File: src/rtl/conv_group_scheduler.sv
`default_nettype none
// ============================================================================
// Module   : conv_group_scheduler
// Purpose  : Steps K filters through NUM_PAR engines one group at a time and
//            hands each group's results to the output buffer via ready/valid.
// Revision : 1.0 - initial release
// ============================================================================
module conv_group_scheduler #(
  parameter int K             = 6,
  parameter int NUM_PAR       = 2,
  parameter int ENGINE_CYCLES = 10,
  parameter int GROUP_W       = 8,
  parameter int CNT_W         = 16
) (
  input  logic               clk,
  input  logic               reset,
  input  logic               start,
  input  logic               abort,
  input  logic               out_ready,
  output logic               engine_rst,
  output logic               engine_en,
  output logic [GROUP_W-1:0] filter_group,
  output logic               out_valid,
  output logic [GROUP_W-1:0] out_group,
  output logic [NUM_PAR-1:0] lane_valid,
  output logic               busy,
  output logic               done
);

  localparam int                 c_NUM_GROUPS = (K + NUM_PAR - 1) / NUM_PAR;
  localparam int                 c_LAST_LANES = K - (c_NUM_GROUPS - 1) * NUM_PAR;
  localparam logic [GROUP_W-1:0] c_LAST_GROUP = GROUP_W'(c_NUM_GROUPS - 1);
  localparam logic [CNT_W-1:0]   c_CNT_LAST   = CNT_W'(ENGINE_CYCLES - 1);

  typedef enum logic [2:0] {
    S_IDLE    = 3'd0,
    S_LOAD    = 3'd1,
    S_RUN     = 3'd2,
    S_CAPTURE = 3'd3,
    S_DONE    = 3'd4
  } state_t;

  state_t             r_state;
  logic [CNT_W-1:0]   r_cnt;
  logic [GROUP_W-1:0] r_group;
  logic [NUM_PAR-1:0] r_lane_valid;
  logic               r_engine_rst;
  logic               r_engine_en;
  logic               r_out_valid;
  logic               r_busy;
  logic               r_done;

  logic [NUM_PAR-1:0] w_last_mask;
  logic [NUM_PAR-1:0] w_idle_lanes;
  logic [NUM_PAR-1:0] w_inc_lanes;
  logic [GROUP_W-1:0] w_group_inc;
  logic               w_to_idle;

  for (genvar i = 0; i < NUM_PAR; i++) begin : g_last_mask
    assign w_last_mask[i] = (i < c_LAST_LANES);
  end

  assign w_idle_lanes = (c_NUM_GROUPS == 1) ? w_last_mask : {NUM_PAR{1'b1}};
  assign w_group_inc  = r_group + GROUP_W'(1);
  assign w_inc_lanes  = (w_group_inc == c_LAST_GROUP) ? w_last_mask : {NUM_PAR{1'b1}};

  // Reset, an abort of an active pass and the DONE cycle all land in the same IDLE state.
  assign w_to_idle = reset || (abort && (r_state != S_IDLE)) || (r_state == S_DONE);

  always_ff @(posedge clk) begin
    if (w_to_idle) begin
      r_state      <= S_IDLE;
      r_cnt        <= '0;
      r_group      <= '0;
      r_lane_valid <= w_idle_lanes;
      r_engine_rst <= 1'b1;
      r_engine_en  <= 1'b0;
      r_out_valid  <= 1'b0;
      r_busy       <= 1'b0;
      r_done       <= 1'b0;
    end else begin
      case (r_state)
        S_IDLE: begin
          if (start && !abort) begin
            r_state <= S_LOAD;
            r_busy  <= 1'b1;
          end
        end
        S_LOAD: begin
          r_state      <= S_RUN;
          r_cnt        <= '0;
          r_engine_rst <= 1'b0;
          r_engine_en  <= 1'b1;
        end
        S_RUN: begin
          if (r_cnt == c_CNT_LAST) begin
            r_state     <= S_CAPTURE;
            r_cnt       <= '0;
            r_engine_en <= 1'b0;
            r_out_valid <= 1'b1;
          end else begin
            r_cnt <= r_cnt + CNT_W'(1);
          end
        end
        S_CAPTURE: begin
          // Engines stay frozen until the buffer takes this group.
          if (out_ready) begin
            r_out_valid  <= 1'b0;
            r_engine_rst <= 1'b1;
            if (r_group == c_LAST_GROUP) begin
              r_state <= S_DONE;
              r_done  <= 1'b1;
            end else begin
              r_state      <= S_LOAD;
              r_group      <= w_group_inc;
              r_lane_valid <= w_inc_lanes;
            end
          end
        end
        default: begin
          r_state <= S_IDLE;
        end
      endcase
    end
  end

  assign engine_rst   = r_engine_rst;
  assign engine_en    = r_engine_en;
  assign filter_group = r_group;
  assign out_valid    = r_out_valid;
  assign out_group    = r_group;
  assign lane_valid   = r_lane_valid;
  assign busy         = r_busy;
  assign done         = r_done;

endmodule
`default_nettype wire
File: config.mk
export PLATFORM = asap7
export DESIGN_NAME = conv_group_scheduler
export DESIGN_NICKNAME = d
export VERILOG_FILES = /design/src/rtl/conv_group_scheduler.sv
export SDC_FILE = /design/constraint.sdc
export NUM_CORES = 1
export LEC_CHECK = 0
export ABC_AREA = 1
export BUFFER_PORTS_ARGS = -buffer_cell BUFx4_ASAP7_75t_R
export CAP_MARGIN = 20
export CORE_ASPECT_RATIO = 2
export CORE_MARGIN = 1.5
export CORE_UTILIZATION = 35
export CORNER = BC
export DETAILED_ROUTE_END_ITERATION = 6
export PLACE_DENSITY = 0.51
export REMOVE_ABC_BUFFERS = 1
export SKIP_LAST_GASP = 1
export SLEW_MARGIN = 20
export SYNTH_ARGS = -nofsm -noshare
export SYNTH_HDL_FRONTEND = slang
export SYNTH_SLANG_ARGS = --single-unit
File: constraint.sdc
# times in ps, capacitances in fF
create_clock -name clk -period 200 [get_ports clk]
set_input_delay 20 -clock clk [delete_from_list [all_inputs] [get_ports clk]]
set_output_delay 20 -clock clk [all_outputs]
set_load 10 [all_outputs]
### Word level (Yosys, flattened, before mapping)

Cells that the tools add are included.

* add/sub/neg operators: 2
* equality and inequality tests: 9
* mux-type cells: 14
* bitwise logic cells: 1
* reductions and logical operators: 17

Operator list (count)
* $pmux 16 s2: 1
* $add 16x1->16 const B: 1
* $eq 16x4->1 const B: 1
* $mux 16: 1
* $mux 3: 4
* $pmux 3 s4: 1
* $reduce_and 3->1: 4
* $add 8x1->8 const B: 1
* $eq 8x2->1 const B: 1
* $eq 3x2->1 const B: 2
* $ne 2x2->1 const B: 3
* $pmux 1 s2: 3
* $reduce_and 2->1: 3
* $reduce_bool 2->1: 3
* $mux 1: 4
* $eq 3x1->1 const B: 1
* $eq 3x3->1 const B: 1
* $logic_not 3->1: 1
* $reduce_bool 3->1: 1
* $logic_and 1x1->1: 2
* $logic_or 1x1->1: 2
* $logic_not 1->1: 1
* $not 1->1: 1

* register bits after elaboration: 32
* bits of input ports: 5
* output and inout port bits: 23
* logic and storage cells: 51

### Longest topological paths before layout

Gate-level depths: netlist of the first run.

* word-level depth: 4
* gate-level depth with buffers: 10
* gate-level depth less buffers: 10

### Least setup slack after synthesis of the first run

OpenSTA, ideal clock, no wires.

* path kind: flip-flop to flip-flop
* start: reg r_group[2], in the netlist filter_group[2]
* end: reg r_group[6], in the netlist filter_group[6]
* setup time: 15.3 ps
* arrival time: 182.1 ps
* required time: 184.7 ps
* slack: 2.7 ps
* stages on the path, launching flop included: 7
* buffers on the path: 0
* period minus slack after synthesis: 197.3 ps
* path through: DFFHQNx1 -> INVx1 -> NAND3x1 -> NOR2x1 -> AND3x1 -> AND2x4 -> NOR2x2

* longest elaborated chain between the ends: 3
* elaborated cells between the ends (all ways): 4
* classes of those cells: 1 x add/sub; 1 x eq/ne; 1 x bitwise; 1 x reduce/logical

Ends and longest elaborated chain
* from (decl): line 45 `logic [GROUP_W-1:0] r_group;`
* from (signal assigned): line 115 `r_group <= w_group_inc;`
* parallel branches: the longest is 3 deep, another holds $add 8x1->8

Parallel ways; which one is timed is not known.
A chain may end at the register's enable or synchronous reset.

### Worst setup path after layout of the first run

* start: reg r_state[0]
* end: reg r_group[3], in the netlist filter_group[3]

* longest elaborated chain between the ends: 4
* elaborated cells between the ends (all ways): 7
* classes of those cells: 2 x eq/ne; 5 x reduce/logical

Ends and longest elaborated chain
* from (decl): line 43 `state_t r_state;`
* from (signal assigned): line 72 `r_state <= S_IDLE;`
* from (signal assigned): line 85 `r_state <= S_LOAD;`
* from (signal assigned): line 90 `r_state <= S_RUN;`
* $reduce_bool 3->1: line 68 `assign w_to_idle = reset || (abort && (r_state != S_IDLE)) || (r_state == S_DONE);`
* $logic_and 1x1->1: line 68
* $logic_or 1x1->1 (2 in series): line 68

Several ways; a longest one is shown, not always the timed one.

==> impl_summary.md, run 1 <==
Clocking
After clock tree synthesis, the setup repair step added 0 buffers. The clock-pin slew reported for the worst setup and hold paths after clock tree synthesis is 15 ps. The latest clock arrival within the worst-skew pair is between 40 and 50 ps. The H-tree generated during clock tree synthesis spans 2 levels. For this design, the sink count on the clock tree is 32. TritonCTS built the clock tree.

The CTS buffer count is 5. The maximum buffer depth of the clock tree is 2. The buffer cell driving the clock tree root is BUFx4.

GRT
The number of global-route vias before repair came to about 2,000. The overall overflow remaining after global route is 0. The largest net degree at the start of global routing is 14. The overall track demand over capacity in global routing is 5.27%. The first global-routing pass estimated approximately 970 um of wire.

Timing
The clock period minus final worst setup slack is between 150 and 200 ps. The final hold slack is ~10 ps. The clock arrives with about 2.3 ps of skew. Summed over all failing endpoints, the final setup total negative slack is 0 ps.

The max-slew violation count came to 0. The maximum clock frequency is approximately 5400 MHz. Headroom to the max-slew limit came out at between 80% and 90%. The share of the clock period used by the worst path is 93.2%. Setup violations remaining at the end of the flow were counted as 0. The actual slew at the worst max-slew pin is approximately 59 ps.

Setup repair after global routing left no endpoint under its margin. The final hold violation count was 0.

Placed design
The area after detailed placement is 34.6 um2. The number of input and output port buffers inserted is 25. Detailed placement ended at an HPWL of slightly above 500 um. The last weighted congestion value of the routability-driven placer is 0.537.

Synthesis
The post-synthesis area per instance is about 0.12 um2. Sequential cells were found to cover 31.2% of the synthesized design area. The share of the synthesized area in the top cell type is between 30% and 40%. For this run, the leading register cell type out of synthesis is DFFHQNx1. The commonest cells after synthesis are DFFHQNx1, INVx1, NOR2x1.

The leading area contributor after synthesis is DFFHQNx1. The proportion of register bits with asynchronous set or reset after synthesis is 0%. The total number of yosys warnings is 1. The synthesized flop and latch total is 32. By area the synthesized netlist is led by DFFHQNx1, NOR2x1, NAND2x1, OAI21x1, INVx1.

The instance count of the mapped netlist is approximately 250. The netlist uses 35 different library cells. After synthesis the cells add up to approximately 30 um2.

Power and ir drop
The leakage power is between 20 and 25 nW. The cell area power density is roughly 27,000 nW/um2. The worst IR drop on VDD is around 0.0052 V.

Critical path
The worst register-to-register path has a depth of 9. In this run the worst path has a maximum fanout of 7. The worst setup path is launched from a flop. The data arrival time of the critical path is ~220 ps. The critical path is of the flop to flop type. The end of the worst register-to-register path is filter_group[3]$_SDFFE_PP0P_.

The flop-to-flop setup slack is ~14 ps. The worst setup path is captured at a flop. For the worst setup path, the data required time is 234 ps. In this run the critical register-to-register path is launched from r_state[0]$_SDFFE_PP0P_.

Min path
The source of the worst hold timing path is out_ready. Along the worst hold path, the cell count comes to 3. The terminating pin of the worst hold path is r_state[2]$_SDFFE_PP0P_. The min-delay analysis places its worst path in the category input pin to flop.

Route
The final antenna-violating net count is 0. The initial detailed-routing violation count is 21. The routed wire length on M3 is just under 400 um. In the final routing, the length of wire on M2 measures between 150 and 200 um. After detailed routing, the number of vias per cell comes to approximately 5.2. The routed length on M4 is 24 um.

Dividing the detail-routed wire length by the instance count gives between 1.5 and 2 um. Summing over every cut layer, the via total after detailed routing is between 1,500 and 2,000. The first detailed-routing pass took 2 iterations.

Summed over all layers, the routed wires come to 617 um. In the routed design, unresolved DRC markers number 0.

Die
In this run the count of I/O pins placed on the die edge is 28. The core box area is roughly 82 um2. The die is roughly 9.5 um wide. The total die area is around 150 um2. The number of standard-cell rows in the floorplan is 47.

From bottom edge to top edge, the die measures approximately 16 um. Once the floorplan was initialized, standard cells occupied a little over a third of the core.

Final layout
The number of antenna cells inserted is 0. The net count of the finished layout is between 200 and 300. Once layout is done, the placed cells without fillers occupy 35.4 um2. The synthesis-to-finish area growth is 18.3%.

The final core utilization is ~43%. The post-route netlist has between 30% and 40% of its cells at a drive strength greater than 1.

Run
The tool flagged a number of max-cap violations equal to 0.

Run status
The flow ran to the end, and the final reports show no timing, DRC or antenna violations.
==> cell type report <==
cell class | instances | area (um2)
Inverter | 40 | 1.98
Tie cell | 2 | 0.0875
Sequential cell | 32 | 9.33
Clock buffer | 7 | 0.744
Multi-Input combinational cell | 159 | 16.9
Tap cell | 94 | 2.74
Timing Repair Buffer | 37 | 3.59
Fill cell | 439 | 46.8
==> worst max-delay path by stage <==
stage	depth (start not counted)	slack, ps	to	from
finish	9	14	filter_group[3]$_SDFFE_PP0P_	r_state[0]$_SDFFE_PP0P_
global route	9	8	filter_group[3]$_SDFFE_PP0P_	r_state[0]$_SDFFE_PP0P_
CTS	9	15	filter_group[3]$_SDFFE_PP0P_	r_state[0]$_SDFFE_PP0P_
detailed placement	9	11	filter_group[3]$_SDFFE_PP0P_	r_state[0]$_SDFFE_PP0P_
global placement	9	12	filter_group[3]$_SDFFE_PP0P_	r_state[0]$_SDFFE_PP0P_
floorplan	6	-30	filter_group[6]$_SDFFE_PP0P_	filter_group[2]$_SDFFE_PP0P_
==> metal layers <==
metal  share of wire [%]  vias up  GRT usage [%]
M1                     -      831              -
M2                    30     1037           7.88
M3                    62       45           13.3
M4                   3.9       13           1.65
M5                   3.7        0           2.06
M6                     0        0              0
M7                     0        -              0
==> placed cells by master, fill, tap and decap left out <==
master    netlist  layout
INVx1          32      32
DFFHQNx1       32      32
BUFx4           0      30
NOR2x1         28      28
NAND2x1        27      27
OAI21x1        14      14
AO21x1         13      13
BUFx3           1      11
AND2x2         10      10
OA21x2         10      10
AOI21x1        10      10
AND3x1          8       8
NAND2x2         7       7
NOR2x2          6       6
NOR3x1          4       4
NAND3x1         4       4
INVx3           3       3
INVx2           3       3
OR4x1           3       3
AND3x4          2       2
OA211x2         2       2
OR2x2           2       2
AOI22x1         2       2
AND4x1          2       2
TIEHIx1         1       2
BUFx4f          1       2
INVx5           1       1
INVx4           1       1
AO31x2          1       1
AND3x2          1       1
OA22x2          1       1
OAI22x1         1       1
AND2x4          1       1
BUFx2          10       1
==> through the flow <==
stage,std cells,setup WS [ps],power (mW)
4_1_cts,371,14.8,0.970
6_report,371,13.7,0.962
2_1_floorplan,233,-29.7,0.701
3_5_place_dp,363,10.7,0.806
5_1_grt,371,7.88,0.995
3_3_place_gp,363,12.2,0.806
==> critical path: stages (launching register included) <==
cell	delay (ps)
DFFHQNx1	57
INVx4	10
AND3x4	22
NAND2x2	13
NOR2x2	18
NAND2x2	16
NOR2x2	14
NAND2x2	13
INVx3	7
NOR2x2	7
==> logic make-up after synthesis <==
logic type	Yosys count	share of synthesized area, %
AND/OR/NAND/NOR	105	36.5
buffers and inverters	56	12.1
AO/OA/AOI/OAI	54	20.1
flip-flops	32	31.2
other	1	0.146
==> state kept, by name, indices dropped and copies added (netlist names) <==
name          flops
busy              1
out_valid         1
r_state           3
engine_en         1
done              1
r_cnt            16
filter_group      8
engine_rst        1
==> power breakdown <==
| group | leakage (nW) | switching (mW) | internal [mW] |
|---|---|---|---|
| logic | 16.4 | 0.308 | 0.182 |
| clock network | 0.554 | 0.0837 | 0.0839 |
| registers | 5.24 | 0.0249 | 0.280 |
==> timing repair <==
action	in CTS	in global routing
gates resized for setup	0	0
endpoints found under the hold margin	1	0
hold buffers	1	0
Note: power is estimated with default switching activity, not from simulation.
==> run 2, diff against run 1 <==
--- a/config.mk
+++ b/config.mk
@@ -13,8 +13,8 @@
 export CORE_UTILIZATION = 35
 export CORNER = BC
 export DETAILED_ROUTE_END_ITERATION = 6
+export MAX_ROUTING_LAYER = M5
 export PLACE_DENSITY = 0.51
-export REMOVE_ABC_BUFFERS = 1
 export SKIP_LAST_GASP = 1
 export SLEW_MARGIN = 20
 export SYNTH_ARGS = -nofsm -noshare
==> impl_summary.md, run 2 (synthesis results as in run 1) <==
Run status
Run status: finished, final reports clean (unchanged).

Min path
The source of the worst hold timing path is out_ready (unchanged). The terminating pin of the worst hold path is r_state[2]$_SDFFE_PP0P_ (unchanged). The path class of the lowest-slack min-delay path is input pin to flop (unchanged). The worst hold path cell count came to 3 (unchanged).

Final layout
The synthesis-to-finish area growth is 18.4% (was 18.3%). Most used cells in the layout excluding fill and tap cells: INVx1, DFFHQNx1, BUFx4, NOR2x1, NAND2x1 (unchanged). The flip-flop count of the largest register after layout is 16 (unchanged). The register containing the most flip-flops in the final layout is r_cnt (unchanged).

The number of standard cells in the final layout excluding fillers came to 370 (was 371). The fraction of layout cells with a size suffix above 1 is 34.1% (was 34.3%). The net count of the finished layout was 281 (was 282). The number of antenna cells inserted was 0 (unchanged).

Clocking
The number of buffers added for setup after CTS is 0 (unchanged). The maximum buffer depth of the clock tree came to 2 (unchanged). The CTS buffer count is 5 (unchanged).

The H-tree depth reported by CTS was 2 (unchanged). The TritonCTS clock tree is built (unchanged). The latest clock arrival within the worst-skew pair came to 41 ps (about the same).

The buffer cell driving the clock tree root is BUFx4 (unchanged). The clock net sink count came to 32 (unchanged). The clock-pin slew reported for the worst setup and hold paths after clock tree synthesis is 15 ps (about the same).

Critical path
The classification of the worst setup path is flop to flop (unchanged). The end of the worst register-to-register path is filter_group[3]$_SDFFE_PP0P_ (unchanged). The endpoint kind of the worst setup timing path is a flop (unchanged).

The required time reported for the critical path endpoint is 234 ps (about the same). The largest driver fanout on the critical path is 7 (unchanged). The data arrival time of the critical path is 220 ps (about the same). The start of the worst register-to-register path is r_state[0]$_SDFFE_PP0P_ (unchanged). The worst-case reg-to-reg path depth came to 9 (unchanged). The kind of launch point of the worst setup path is a flop (unchanged). The flop-to-flop setup slack is 13 ps (was 14 ps).

Placed design
The number of input and output port buffers inserted came to 25 (unchanged). The last weighted congestion value of the routability-driven placer came to 0.562 (was 0.537). The post-placement cell count came to 362 (was 363).

The detailed placer's ending HPWL is 509 um (was 515 um).

GRT
The overall track demand over capacity in global routing is 6.81% (was 5.27%). The number of global-route vias before repair is 1,992 (was 1,996). The first-pass GRT wire length was 967 um (was 972 um). The overall overflow remaining after global route is 0 (unchanged).

The largest net degree at the start of global routing was 14 (unchanged).

Route
The residual DRC count is 0 (unchanged). The total routed wirelength is 607 um (was 617 um). The number of search-and-repair iterations in the first detailed-routing pass is 2 (unchanged). The wire length per cell is 1.64 um (was 1.66 um). The final antenna-violating net count is 0 (unchanged). The total number of vias was 1,921 (was 1,926).

The via density per instance is 5.19 (about the same). The initial detailed-routing violation count is 23 (was 21).

Timing
The actual slew at the worst max-slew pin is 58.1 ps (was 58.6 ps). The relative max-transition margin is 81.8% (was 81.7%). The setup violation total in the final timing report is 0 (unchanged).

The max-slew violation count is 0 (unchanged). The share of the clock period used by the worst path came to 93.5% (was 93.2%). The final hold violation count came to 0 (unchanged). RSZ-0062 raised after global routing: false (unchanged). The clock period minus final worst setup slack is 187 ps (was 186 ps). The clock skew after layout came to 1.70 ps (was 2.26 ps).

The accumulated negative setup slack was 0 ps (unchanged). The maximum clock frequency came to 5350 MHz (was 5370 MHz).

Power and ir drop
The cell area power density came to 27,300 nW/um2 (was 27,200 nW/um2). The worst IR drop on VDD is 0.00465 V (was 0.00519 V). The leakage power is 22.2 nW (about the same).

Die
The die extent in y is 16.1 um (unchanged). The core box area was 82.2 um2 (unchanged). The horizontal extent of the die is 9.54 um (unchanged). The total die area is 153 um2 (unchanged).

The number of primary I/O pins is 28 (unchanged). The number of standard-cell rows in the floorplan was 47 (unchanged). The starting density of the core came to 36.4% (unchanged).

Run
The max-cap violation count is 0 (unchanged).
==> run 2: area by class of cell <==
| type | count | area [um2] |
|---|---|---|
| inverter | 40 | 1.98 |
| multi-input combinational | 159 | 16.9 |
| clock buffer | 7 | 0.744 |
| fill | 461 | 46.8 |
| sequential | 32 | 9.33 |
| timing repair buffer | 36 | 3.62 |
| tap | 94 | 2.74 |
| tie | 2 | 0.0875 |
==> run 2: what timing repair did <==
item / 4_1_cts / 5_1_grt
endpoints found under the hold margin: 1 / 0
gates resized for setup: 0 / 0
hold buffers: 1 / 0
==> run 2: where the power goes <==
group,total [mW],switching [mW],internal (mW)
registers,0.307,0.0277,0.280
logic,0.493,0.307,0.186
clock network,0.167,0.0835,0.0839
total,0.968,0.418,0.550
==> run 2: worst max-delay path by stage <==
stage | endpoint | startpoint
2_1_floorplan | filter_group[6]$_SDFFE_PP0P_ | filter_group[2]$_SDFFE_PP0P_
3_3_place_gp | filter_group[3]$_SDFFE_PP0P_ | r_state[0]$_SDFFE_PP0P_
3_5_place_dp | filter_group[3]$_SDFFE_PP0P_ | r_state[0]$_SDFFE_PP0P_
4_1_cts | filter_group[3]$_SDFFE_PP0P_ | r_state[0]$_SDFFE_PP0P_
5_1_grt | filter_group[3]$_SDFFE_PP0P_ | r_state[0]$_SDFFE_PP0P_
6_report | filter_group[3]$_SDFFE_PP0P_ | r_state[0]$_SDFFE_PP0P_
==> run 2: stage by stage <==
stage	power (mW)	setup WS (ps)	hold slack [ps]	utilization (%)	cell area, um2
global placement	0.816	11.8	43.0	42.1	34.6
global route	1.00	6.86	9.08	43.1	35.4
CTS	0.978	13.0	9.58	43.1	35.4
finish	0.968	13.1	10.6	43.1	35.4
detailed placement	0.814	8.92	43.1	42.1	34.6
floorplan	0.756	2.66	20.1	-	29.9
==> run 2: per-layer routing <==
layer | part of all wire, % | wire length, um | global-route usage (%)
M3 | 61 | 368 | 12.6
M4 | 4.1 | 25 | 1.68
M6 | 0 | 0 | -
M2 | 31 | 186 | 8.46
M5 | 4.3 | 26 | 2.19
M7 | 0 | 0 | -
==> run 2: critical path: stages, from the launching register on <==
cell and delay (ps):
DFFHQNx1 57, INVx4 10, AND3x4 22, NAND2x2 13, NOR2x2 18, NAND2x2 16, NOR2x2 14, NAND2x2 13
INVx3 7, NOR2x2 7
==> run 3, diff against run 2 <==
--- a/config.mk
+++ b/config.mk
@@ -6,15 +6,16 @@
 export NUM_CORES = 1
 export LEC_CHECK = 0
 export ABC_AREA = 1
+export ABC_CLOCK_PERIOD_IN_PS = 200
 export BUFFER_PORTS_ARGS = -buffer_cell BUFx4_ASAP7_75t_R
 export CAP_MARGIN = 20
 export CORE_ASPECT_RATIO = 2
 export CORE_MARGIN = 1.5
-export CORE_UTILIZATION = 35
+export CORE_UTILIZATION = 58
 export CORNER = BC
 export DETAILED_ROUTE_END_ITERATION = 6
 export MAX_ROUTING_LAYER = M5
-export PLACE_DENSITY = 0.51
+export PLACE_DENSITY = 0.78
 export SKIP_LAST_GASP = 1
 export SLEW_MARGIN = 20
 export SYNTH_ARGS = -nofsm -noshare
==> impl_summary.md, run 3 (synthesis results as in run 1) <==
Critical path
The first element of the critical path is r_state[0]$_SDFFE_PP0P_ (unchanged). The start of the worst register-to-register path was r_state[0]$_SDFFE_PP0P_ (unchanged). The worst-case reg-to-reg path depth is 9 (unchanged).

The flop-to-flop setup slack is 12 ps (was 13 ps). The endpoint kind of the worst setup timing path is a flop (unchanged). The end point of the critical path is filter_group[3]$_SDFFE_PP0P_ (unchanged). The largest driver fanout on the critical path is 7 (unchanged). The data arrival time of the critical path is 219 ps (was 220 ps). The classification of the worst setup path is flop to flop (unchanged). The required time reported for the critical path endpoint is 231 ps (was 234 ps). The kind of launch point of the worst setup path is a flop (unchanged). The end of the worst register-to-register path is filter_group[3]$_SDFFE_PP0P_ (unchanged).

Die
The horizontal extent of the die is 8.08 um (was 9.54 um). The number of standard-cell rows in the floorplan came to 37 (was 47). The total die area is 106 um2 (was 153 um2). The die extent in y is 13.2 um (was 16.1 um). The starting density of the core is 59.6% (was 36.4%).

The number of primary I/O pins is 28 (unchanged). The core box area is 50.2 um2 (was 82.2 um2).

Clocking
The post-cts sizing count is 0 (unchanged). The clock-pin slew reported for the worst setup and hold paths after clock tree synthesis is 23 ps (was 15 ps). The CTS buffer count is 5 (unchanged). The buffer cell driving the clock tree root was BUFx2 (was BUFx4).

The H-tree depth reported by CTS is 2 (unchanged). The total of hold buffers inserted after clock tree synthesis is 1 (unchanged). The clock net sink count was 32 (unchanged). The number of buffers added for setup after CTS is 0 (unchanged). The maximum buffer depth of the clock tree is 2 (unchanged). The TritonCTS clock tree is built (unchanged). The latest clock arrival within the worst-skew pair is 39 ps (was 41 ps).

Final layout
The final core utilization came to 69.1% (was 43.1%). The synthesis-to-finish area growth was 15.9% (was 18.4%). The register containing the most flip-flops in the final layout is r_cnt (unchanged). Most used cells in the layout excluding fill and tap cells: INVx1, DFFHQNx1, NOR2x1, NAND2x1, BUFx4 (was INVx1, DFFHQNx1, BUFx4, NOR2x1, NAND2x1). The flip-flop count of the largest register after layout came to 16 (unchanged). The fraction of layout cells with a size suffix above 1 is 34.3% (was 34.1%). The sequential standard cell area is 9.33 um2 (unchanged).

The net count of the finished layout was 281 (unchanged). The fill cell total of the finished layout came to 304 (was 461). The number of antenna cells inserted is 0 (unchanged). The multi-input gate area in the final layout is 16.9 um2 (unchanged).

Power and ir drop
The leakage power is 21.9 nW (was 22.2 nW). The relative contribution of the clock network to total power is 15.3% (was 17.3%). The cell-internal power is 0.519 mW (was 0.550 mW). The share of total power in combinational logic is 52.1% (was 51.0%). The sequential cell fraction of total power came to 32.6% (was 31.7%). The switching share of total power is 44.7% (was 43.2%). The total power draw was 0.937 mW (was 0.968 mW). The cell area power density is 27,000 nW/um2 (was 27,300 nW/um2). The worst IR drop on VDD is 0.0103 V (was 0.00465 V).

The power dissipated by switching net loads is 0.419 mW (was 0.418 mW).

Timing
The max-slew violation count is 0 (unchanged). The final hold violation count is 0 (unchanged). The post-layout worst setup margin is 12.4 ps (was 13.1 ps). The maximum clock frequency is 5330 MHz (was 5350 MHz). RSZ-0062 raised after global routing: false (unchanged). The relative max-transition margin was 82.7% (was 81.8%).

The accumulated negative setup slack is 0 ps (unchanged). The clock period minus final worst setup slack is 188 ps (was 187 ps). The setup violation total in the final timing report is 0 (unchanged).

The actual slew at the worst max-slew pin is 55.3 ps (was 58.1 ps). The share of the clock period used by the worst path is 93.8% (was 93.5%). The clock skew after layout is 3.87 ps (was 1.70 ps).

GRT
The overall track demand over capacity in global routing is 8.50% (was 6.81%). The first-pass GRT wire length came to 892 um (was 967 um). The overall overflow remaining after global route is 0 (unchanged). The largest net degree at the start of global routing is 14 (unchanged). The number of global-route vias before repair is 2,034 (was 1,992).

Placed design
The detailed placer's ending HPWL is 450 um (was 509 um). The pre-CTS setup slack is 10.7 ps (was 8.92 ps). The number of input and output port buffers inserted is 25 (unchanged). The last weighted congestion value of the routability-driven placer is 0.564 (was 0.562).

Run
The max-cap violation count is 0 (unchanged).

Min path
The path class of the lowest-slack min-delay path was input pin to flop (unchanged). The worst hold path cell count is 3 (unchanged).

Route
The via density per instance is 5.60 (was 5.19). The number of search-and-repair iterations in the first detailed-routing pass is 2 (unchanged). The final antenna-violating net count was 0 (unchanged). The initial detailed-routing violation count came to 30 (was 23).

The routed length on M4 is 29 um (was 25 um). The total routed wirelength came to 540 um (was 607 um). The total number of vias is 1,965 (was 1,921). The wire length per cell is 1.54 um (was 1.64 um).

The residual DRC count is 0 (unchanged). The routed wire length on M3 came to 322 um (was 368 um). The total routed wire length on the M2 layer came to 160 um (was 186 um).

Run status
Run status: finished, final reports clean (unchanged).
run 3: cell count changes in the layout (fill, tap and decap cells not counted), sizes merged:
cell,delta
BUF,+1
run 3: final cells by class:
class	count	area share [%]
Multi-Input combinational cell	159	48.8
Sequential cell	32	26.9
Timing Repair Buffer	36	10.3
Tap cell	74	6.23
Inverter	40	5.72
Clock buffer	8	1.81
Tie cell	2	0.252
run 3: worst min path at each step:
| stage | start | slack (ps) | end |
|---|---|---|---|
| floorplan | out_ready | 20 | r_state[2]$_SDFFE_PP0P_ |
| global route | out_ready | 10 | r_state[2]$_SDFFE_PP0P_ |
| global placement | out_ready | 42 | r_state[2]$_SDFFE_PP0P_ |
| detailed placement | out_ready | 42 | r_state[2]$_SDFFE_PP0P_ |
| finish | out_ready | 11 | r_state[2]$_SDFFE_PP0P_ |
| CTS | out_ready | 11 | r_state[2]$_SDFFE_PP0P_ |
run 3: worst max-delay path, cell delays in order (launching register included):
cell and delay (ps):
DFFHQNx1 59, INVx4 10, AND3x4 22, NAND2x2 13, NOR2x2 18, NAND2x2 15
NOR2x2 14, NAND2x2 13, INVx3 7, NOR2x2 7
run 3: power groups by stage:
| stage | logic, mW | clock network [mW] | registers (mW) |
|---|---|---|---|
| after floorplan | 0.448 | 0 | 0.309 |
| after CTS | 0.491 | 0.143 | 0.306 |
| after global routing | 0.509 | 0.148 | 0.307 |
| after global placement | 0.487 | 0 | 0.316 |
| final | 0.489 | 0.143 | 0.306 |
| after detailed placement | 0.489 | 0 | 0.316 |
run 3: per-stage QoR:
step                      cells  cell area (um2)  hold slack (ps)
after CTS                   351             34.7             10.9
final                       351             34.7             11.1
after global placement      342             34.0             42.3
after global routing        351             34.7             9.66
after floorplan             249             29.9             20.1
after detailed placement    342             34.0             42.1
run 3: metal layers:
layer / GRT usage, % / share of wire, % / vias to the layer above
M7: - / 0 / -
M6: - / 0 / 0
M5: 3.06 / 5.0 / 0
M4: 2.36 / 5.4 / 23
M3: 15.8 / 60 / 62
M2: 10.1 / 30 / 1050
M1: - / - / 830
